**config.mk**
```make
export PLATFORM = ihp-sg13g2
export DESIGN_NAME = pc_count
export DESIGN_NICKNAME = d
export VERILOG_FILES = /design/src/rtl/pc_count.sv
export SDC_FILE = /design/constraint.sdc
export NUM_CORES = 1
export LEC_CHECK = 0
export ABC_AREA = 1
export BUFFER_PORTS_ARGS = -buffer_cell sg13g2_buf_4
export CAP_MARGIN = 40
export CORE_AREA = 20 20 83 86
export DETAILED_ROUTE_END_ITERATION = 8
export DIE_AREA = 0 0 103 106
export GPL_TIMING_DRIVEN = 0
export PLACE_DENSITY_LB_ADDON = 0.12
export SYNTH_ARGS = -nofsm -noshare
export SYNTH_HDL_FRONTEND = slang
export SYNTH_SLANG_ARGS = --single-unit
```
**constraint.sdc**
```tcl
create_clock -name clk -period 1.1 [get_ports clk]
set_input_delay 0.22 -clock clk [delete_from_list [all_inputs] [get_ports clk]]
set_output_delay 0.22 -clock clk [all_outputs]
set_load 0.005 [all_outputs]
```
**src/rtl/pc_count.sv**
```systemverilog
// Program counter for the instruction-fetch stage: step, absolute load or stall
// on each rising edge, with a one-cycle wrap pulse on step overflow.
module pc_count #(
  parameter int WIDTH    = 8,
  parameter int STEP     = 1,
  parameter int RESET_PC = 0
) (
  input  logic             clk,
  input  logic             reset,
  input  logic             en,
  input  logic             model_sel,
  input  logic [WIDTH-1:0] load_value,
  output logic [WIDTH-1:0] pc,
  output logic             wrap
);

  localparam logic [WIDTH-1:0] STEP_W  = WIDTH'(STEP);
  localparam logic [WIDTH-1:0] RESET_W = WIDTH'(RESET_PC);

  logic [WIDTH-1:0] r_pc;
  logic             r_wrap;
  logic [WIDTH:0]   w_sum;

  // Extra MSB of the sum is the carry-out that drives the wrap pulse.
  assign w_sum = {1'b0, r_pc} + {1'b0, STEP_W};

  always_ff @(posedge clk or negedge reset) begin
    if (!reset) begin
      r_pc   <= RESET_W;
      r_wrap <= 1'b0;
    end else if (!en) begin
      r_wrap <= 1'b0;
    end else if (model_sel) begin
      r_pc   <= load_value;
      r_wrap <= 1'b0;
    end else begin
      r_pc   <= w_sum[WIDTH-1:0];
      r_wrap <= w_sum[WIDTH];
    end
  end

  assign pc   = r_pc;
  assign wrap = r_wrap;

endmodule

```
==> results.md, run 1 <==
- Worst R2R Setup Slack: 60 ps
- Final setup skew: 4.60 ps
- Area of the die: 10900 µm²
- Core region area: 3770 µm²
- Synth Net Count: 74
- Pint: ~0.64 mW
- Cell Count, Final, Fillers Out: between 90 and 100
- Resized cells post-CTS: 0
- Vertical die dimension: about 110 µm
- Remaining routing DRC violations: 0
- Effective utilization at floorplan: between 20% and 30%
- Largest net degree at the start of global routing: 9
- # port buffers: 20
- Leakage power of the design: 164 nW
- Transition at the pin with the smallest max-transition slack: 255 ps
- Worst Hold Launch: load_value[0]
- Row count: 16
- Worst setup path start: pc[1]
- Top fanout value on the critical path: 4
- Time the final worst path needs with I/O delays and setup: 1040 ps
- Post-place instance area: ~1200 µm²
- Antenna violations before repair: 0
- Reg clk slew, reported paths: 60 ps
- Switching Share: 20.6%
- Result of the run: complete, no violations
- Die span in x: 103 µm
- Startpoint of the worst-slack reg-to-reg timing path: pc[1]
- Endpoint kind of the worst setup timing path: register
- Max-slew headroom at the worst pin: roughly 90%
- Number of tap instances: 0
- Synthesized instance count: 62
- Netlist area before placement: 894 µm²
- Reported max-cap violation count: 0
- TritonCTS buffer count: 3
- Number of levels in the clock H-tree: 1
- Synthesis Warnings: 1
- Finished Cell Area: about 1300 µm²
- Count of nets left with antenna violations after detail routing: 0
- Via density per instance: about 5.3
- Max Buffers Root-to-Sink: 2
- Most common cell after layout, fill and taps aside: buf_4
- Power share of the combinational group: 19.7%
- VDD IR max: 1.97 mV
- Area growth from synthesis to final layout: 41.8%
- Proportion of power drawn by flip-flops and latches: 63.8%
- Final sum of negative setup slack: 0 ps
- Data required, critical path: roughly 1100 ps
- Power dissipated by switching net loads: 0.165 mW
- Drt first pass iters: 3
- Placed cell count: 85
- Top cell type by total area after synthesis: dfrbpq_1
- Total wire length after detailed routing: about 2200 µm
- Global placement routability congestion: 0.490
- Proportion of layout cells with a drive suffix above 1: 29.0%
- Fraction of power consumed by the clock network: 16.4%
- Class of the tightest hold or removal check: in -> reg
- Element type at the critical path start: register
- Synth area leaders: dfrbpq_1, nand2_1, a21oi_1
- Upper clock frequency limit: 0.962 GHz
- Worst skew pair latency: 160 ps
- Hold violation count in the final report: 0
- WP data arrival: ~1100 ps
- Synth unique cells: 15
- Commonest cells after routing, fill and taps aside: buf_4, nand2_1, inv_1, a21oi_1, dfrbpq_1
- Half-perimeter wire length of the detailed placement result: 1700 µm
- Number of DRC markers in iteration 0: 24
- Cell chosen for the clock root: buf_2
- Number of max-fanout violations in the final report: 0
- Routed via count: 489
- Finish-stage setup viols: 0
- Total congestion overflow: 0
- Proportion of netlist area held by the largest area contributor: 49.3%
- Post-route clock period utilization: 94.5%
- Post-layout power: 0.803 mW
- Average cell area after synthesis: 14.4 µm²
- Nets: roughly 110
- Setup CP Type: reg -> reg
- Pwr per Cell Area: 633 nW/µm²
- All-Layer GR Usage: 2.95%
- Ant. Diodes: 0
- Register bit count reported by yosys: 9
- First-pass GRT wire length: between 3000 and 4000 µm
- Max Slew Vio Count: 0
- Total number of clock tree sinks: 9
- CTS tree: built
- Wire length per cell after detailed routing: 23.5 µm
- Via count of the first global-routing pass: about 530
- Top-level port count: 21
- Post-synthesis sequential area ratio: 49.3%
==> area by class of cell <==
class,instances,area [µm²]
Fill cell,256,2510
Sequential cell,9,441
Multi-Input combinational cell,41,359
Timing Repair Buffer,27,341
Inverter,10,56.2
Buffer,2,38.1
Clock buffer,3,27.2
Clock inverter,1,5.44
==> Yosys cell counts <==
| master | count |
|---|---|
| nand2b_1 | 1 |
| nor4_1 | 1 |
| inv_2 | 1 |
| nor3_2 | 1 |
| buf_8 | 1 |
| nand2_1 | 14 |
| nand4_1 | 1 |
| a22oi_1 | 3 |
| o21ai_1 | 5 |
| nand3_1 | 3 |
| dfrbpq_1 | 9 |
| nor2_1 | 2 |
| buf_4 | 1 |
| inv_1 | 9 |
| a21oi_1 | 10 |
==> final timing paths <==
check / cells after the start / endpoint
setup / recovery: 5 / wrap
hold / removal: 3 / pc[0]
setup reg to reg: 5 / wrap
hold reg to reg: 2 / pc[2]
max in group asynchronous: 2 / pc[3]
min in group asynchronous: 1 / pc[4]
==> power by group through the flow <==
stage	Sequential (mW)	Combinational (mW)	Clock [mW]
after floorplan	0.515	0.0624	0
after global placement	0.520	0.156	0
after detailed placement	0.520	0.159	0
after CTS	0.513	0.160	0.140
after global routing	0.518	0.180	0.150
final	0.513	0.158	0.132
==> metrics by stage <==
step                      hold WS (ps)  util, %  worst slack (ps)
after detailed placement           319     32.0              89.5
after global placement             315     31.4              91.0
final                              223     33.6              61.0
after floorplan                    297        -               211
after CTS                          218     32.8              74.4
after global routing               212     33.6             -34.2
==> sequential cells by signal (all words and copies together) (netlist names) <==
register,flops
wrap,1
pc,8
==> timing repair <==
item	CTS	global route
setup buffers	0	4
hold buffers	0	0
endpoints found under the setup margin	0	2
==> cell families (layout without fill, tap and decap cells) <==
family	after synthesis	in the layout	share of synthesized area (%)
AOI/OAI and AO/OA	18	18	18.9
buffers and inverters	12	43	10.5
DFF	9	9	49.3
and+or+nand+nor	23	23	21.3
==> critical path, cell delays in order, from the launching register on <==
cell      delay [ps]
dfrbpq_1         220
nand3_1          160
nor3_2           160
nand3_1          160
buf_1            100
nor4_1           100
==> layer usage <==
metal   share of wire (%)  vias to the layer above  wire, µm  track usage [%]
Metal1                  -                      275         -                -
Metal2                 53                      214      1150             7.63
Metal3                 47                        0      1040             4.61
Metal4                  0                        0         0                0
Metal5                  0                        -         0                0
No activity file was read; power rests on OpenSTA's default activity.
==> run 2, diff against run 1 <==
- ABC_AREA: 1 -> unset
- CAP_MARGIN: 40 -> unset
- GPL_TIMING_DRIVEN: 0 -> unset
==> run 2 against run 1 <==
- non-clock buffer count is 2 lower
- utilization is 1.2 points higher
- largest power group unchanged
- synthesized area rose by 6.9%
- critical endpoint is now pc[7]
- cell area up 3.7%
- critical path depth decreased by 1
- worst hold slack got worse by 0.60 ps
- synthesized cell count up 3.2%
==> results.md, run 2 <==
- Register bit count reported by yosys: 9 (unchanged)
- Data required, critical path: 1140 ps (+20 ps)
- Via count of the first global-routing pass: 548 (+3.0%)
- Drt first pass iters: 4 (+1)
- Total number of clock tree sinks: 9 (unchanged)
- Synth Net Count: 76 (+2.7%)
- Placed cell count: 89 (+4.7%)
- Number of DRC markers in iteration 0: 42 (+75%)
- Routed via count: 527 (+7.8%)
- Proportion of netlist area held by the largest area contributor: 46.1% (-3.2 points)
- Number of levels in the clock H-tree: 1 (unchanged)
- Top cell type by total area after synthesis: dfrbpq_1
- Largest net degree at the start of global routing: 9 (unchanged)
- Nets: 106 (unchanged)
- Post-route clock period utilization: 83.8% (-11 points)
- Remaining routing DRC violations: 0 (unchanged)
- Sum of routed wire segments on Metal2: 1120 µm (-2.5%)
- Finish-stage setup viols: 0 (unchanged)
- Class of the tightest hold or removal check: in -> reg
- Total congestion overflow: 0 (unchanged)
- Number of tap instances: 0 (unchanged)
- Synth area leaders: dfrbpq_1, o21ai_1, a21oi_1
- Number of flip-flops under the largest register name: 8 (unchanged)
- Leakage power of the design: 161 nW (-1.9%)
- # port buffers: 20 (unchanged)
- Via density per instance: 5.67 (+7.8%)
- Resized cells post-CTS: 0 (unchanged)
- Sequential cell area in the final layout: 441 µm² (unchanged)
- Post-synthesis sequential area ratio: 46.1% (-3.2 points)
- Number of max-fanout violations in the final report: 0 (unchanged)
- Cell Count, Final, Fillers Out: 93 (unchanged)
- Count of nets left with antenna violations after detail routing: 0 (unchanged)
- Area growth from synthesis to final layout: 37.6%
- Max-slew headroom at the worst pin: 94.1% (+4.3 points)
- WP data arrival: 960 ps (-100 ps)
- Upper clock frequency limit: 1.08 GHz (+13%)
- Slowest library cell on the worst path: dfrbpq_1
- Final setup skew: 3.76 ps (-0.845 ps)
- Transition at the pin with the smallest max-transition slack: 148 ps (-107 ps)
- Worst skew pair latency: 160 ps (about the same)
- Time the final worst path needs with I/O delays and setup: 922 ps (-117 ps)
- Netlist area before placement: 956 µm² (+6.9%)
- Antenna violations before repair: 0 (unchanged)
- Final sum of negative setup slack: 0 ps (unchanged)
- Element type at the critical path start: register
- Buffers & Inverters on Critical Path: 1 (unchanged)
- Top fanout value on the critical path: 8 (+4)
- Unrepaired setup endpoints after global routing: no
- TritonCTS buffer count: 3 (unchanged)
- Total area of multi-input combinational cells: 479 µm² (+33%)
- Synthesized instance count: 64 (+3.2%)
- Commonest cells after routing, fill and taps aside: buf_4, dfrbpq_1, o21ai_1, buf_1, nor2_1
- Share of the core filled with cells: 34.9% (+1.2 points)
- Top post-synthesis cells by count: dfrbpq_1, o21ai_1, nor2_1
- Average cell area after synthesis: 14.9 µm² (+3.6%)
- All-Layer GR Usage: 3.19% (+0.24 points)
- Proportion of layout cells with a drive suffix above 1: 26.9% (-2.2 points)
- Metal4 wire len: 51 µm (+51 µm)
- Reported max-cap violation count: 0 (unchanged)
- Endpoint kind of the worst setup timing path: register
- Cell chain of the critical path: nand4_1, buf_1, nor4_2, nor4_1
- Top layer in use: Metal4
- Core region area: 3770 µm² (unchanged)
- Max Slew Vio Count: 0 (unchanged)
- Fill count: 249 (-2.7%)
- Ant. Diodes: 0 (unchanged)
- Max incr delay on CP: 260 ps (+40 ps)
- Cell with the most instances after synthesis: dfrbpq_1
- Post-CTS Hold Fix Bufs: 0 (unchanged)
- Metal3 WL post-DR: 1120 µm (+8.2%)
- First-pass GRT wire length: 3620 µm (+8.6%)
- Total wire length after detailed routing: 2300 µm (+4.9%)
- Effective utilization at floorplan: 25.3% (+1.6 points)
- Cell chosen for the clock root: buf_2
- Number of buffers added for setup after CTS: 0 (unchanged)
- Pwr per Cell Area: 654 nW/µm² (+3.3%)
- Setup CP Type: reg -> reg
- Most common cell after layout, fill and taps aside: buf_4
- Row count: 16 (unchanged)
- Top-level port count: 21 (unchanged)
- VDD IR max: 2.95 mV (+49%)
- Half-perimeter wire length of the detailed placement result: 1880 µm (+11%)
- Vertical die dimension: 106 µm (unchanged)
- Synth unique cells: 22 (+7)
- Synthesis Warnings: 1 (unchanged)
- Top FF cell, synth: dfrbpq_1
- Reg clk slew, reported paths: 60 ps (about the same)
- Worst Hold Slack: 222 ps (-0.599 ps)
- Die span in x: 103 µm (unchanged)
- Area of the die: 10900 µm² (unchanged)
- Wire length per cell after detailed routing: 24.7 µm (+4.9%)
- Max Buffers Root-to-Sink: 2 (unchanged)
- CTS tree: built
- Result of the run: complete, no violations
- Hold violation count in the final report: 0 (unchanged)
- Kind of cell with the highest combined delay on the critical path: simple AND/OR/NAND/NOR gates
- Global placement routability congestion: 0.508 (+3.8%)
run 2: changes by cell type after synthesis, moves of 3 or more:
cell,before,now
nand2_1,14,3
nor2_1,2,6
a21oi_1,10,5
or2_1,0,3
inv_1,9,4
o21ai_1,5,8
run 2: worst paths after layout:
check | startpoint | end | slack (ps) | cells after the start
max | pc[1] | pc[7] | 180 | 4
min | en | pc[4] | 220 | 2
max reg2reg | pc[1] | pc[7] | 180 | 4
min reg2reg | pc[7] | wrap | 340 | 2
max in group asynchronous | reset | pc[7] | 640 | 2
min in group asynchronous | reset | pc[3] | 250 | 1
run 2: through the flow:
step	setup WS, ps	instance area [µm²]	power (mW)
after floorplan	255	956	0.617
final	178	1320	0.860
after CTS	165	1320	0.871
after detailed placement	191	1280	0.743
after global placement	210	1280	0.743
after global routing	106	1320	0.905
run 2: report_power, final:
group	internal [mW]	switching [mW]	total, mW
Sequential	0.497	0.0484	0.546
Combinational	0.112	0.0732	0.186
Clock	0.0569	0.0719	0.129
run 2: worst register-to-register path, stage by stage, from the launching register on:
cell	delay (ps)
dfrbpq_1	260
nand4_1	140
buf_1	150
nor4_2	170
nor4_1	80
run 2: final cells by class:
class | instances | share of cell area [%]
Sequential cell | 9 | 33.5
Multi-Input combinational cell | 49 | 36.4
Clock inverter | 1 | 0.414
Clock buffer | 3 | 2.07
Timing Repair Buffer | 27 | 25.9
Inverter | 4 | 1.66
run 2: kinds of logic (layout without fill, tap and decap cells):
logic type,count (synthesis),after routing,synth area share (%)
AO/OA/AOI/OAI,19,19,19.9
buffers and inverters,6,35,3.80
flip-flops,9,9,46.1
AND/OR/NAND/NOR,30,30,30.2
run 2: metal layers:
metal   global-route usage, %  vias up
Metal3                   5.27        9
Metal5                      0        -
Metal2                   7.86      224
Metal4                      0        0
Metal1                      -      294
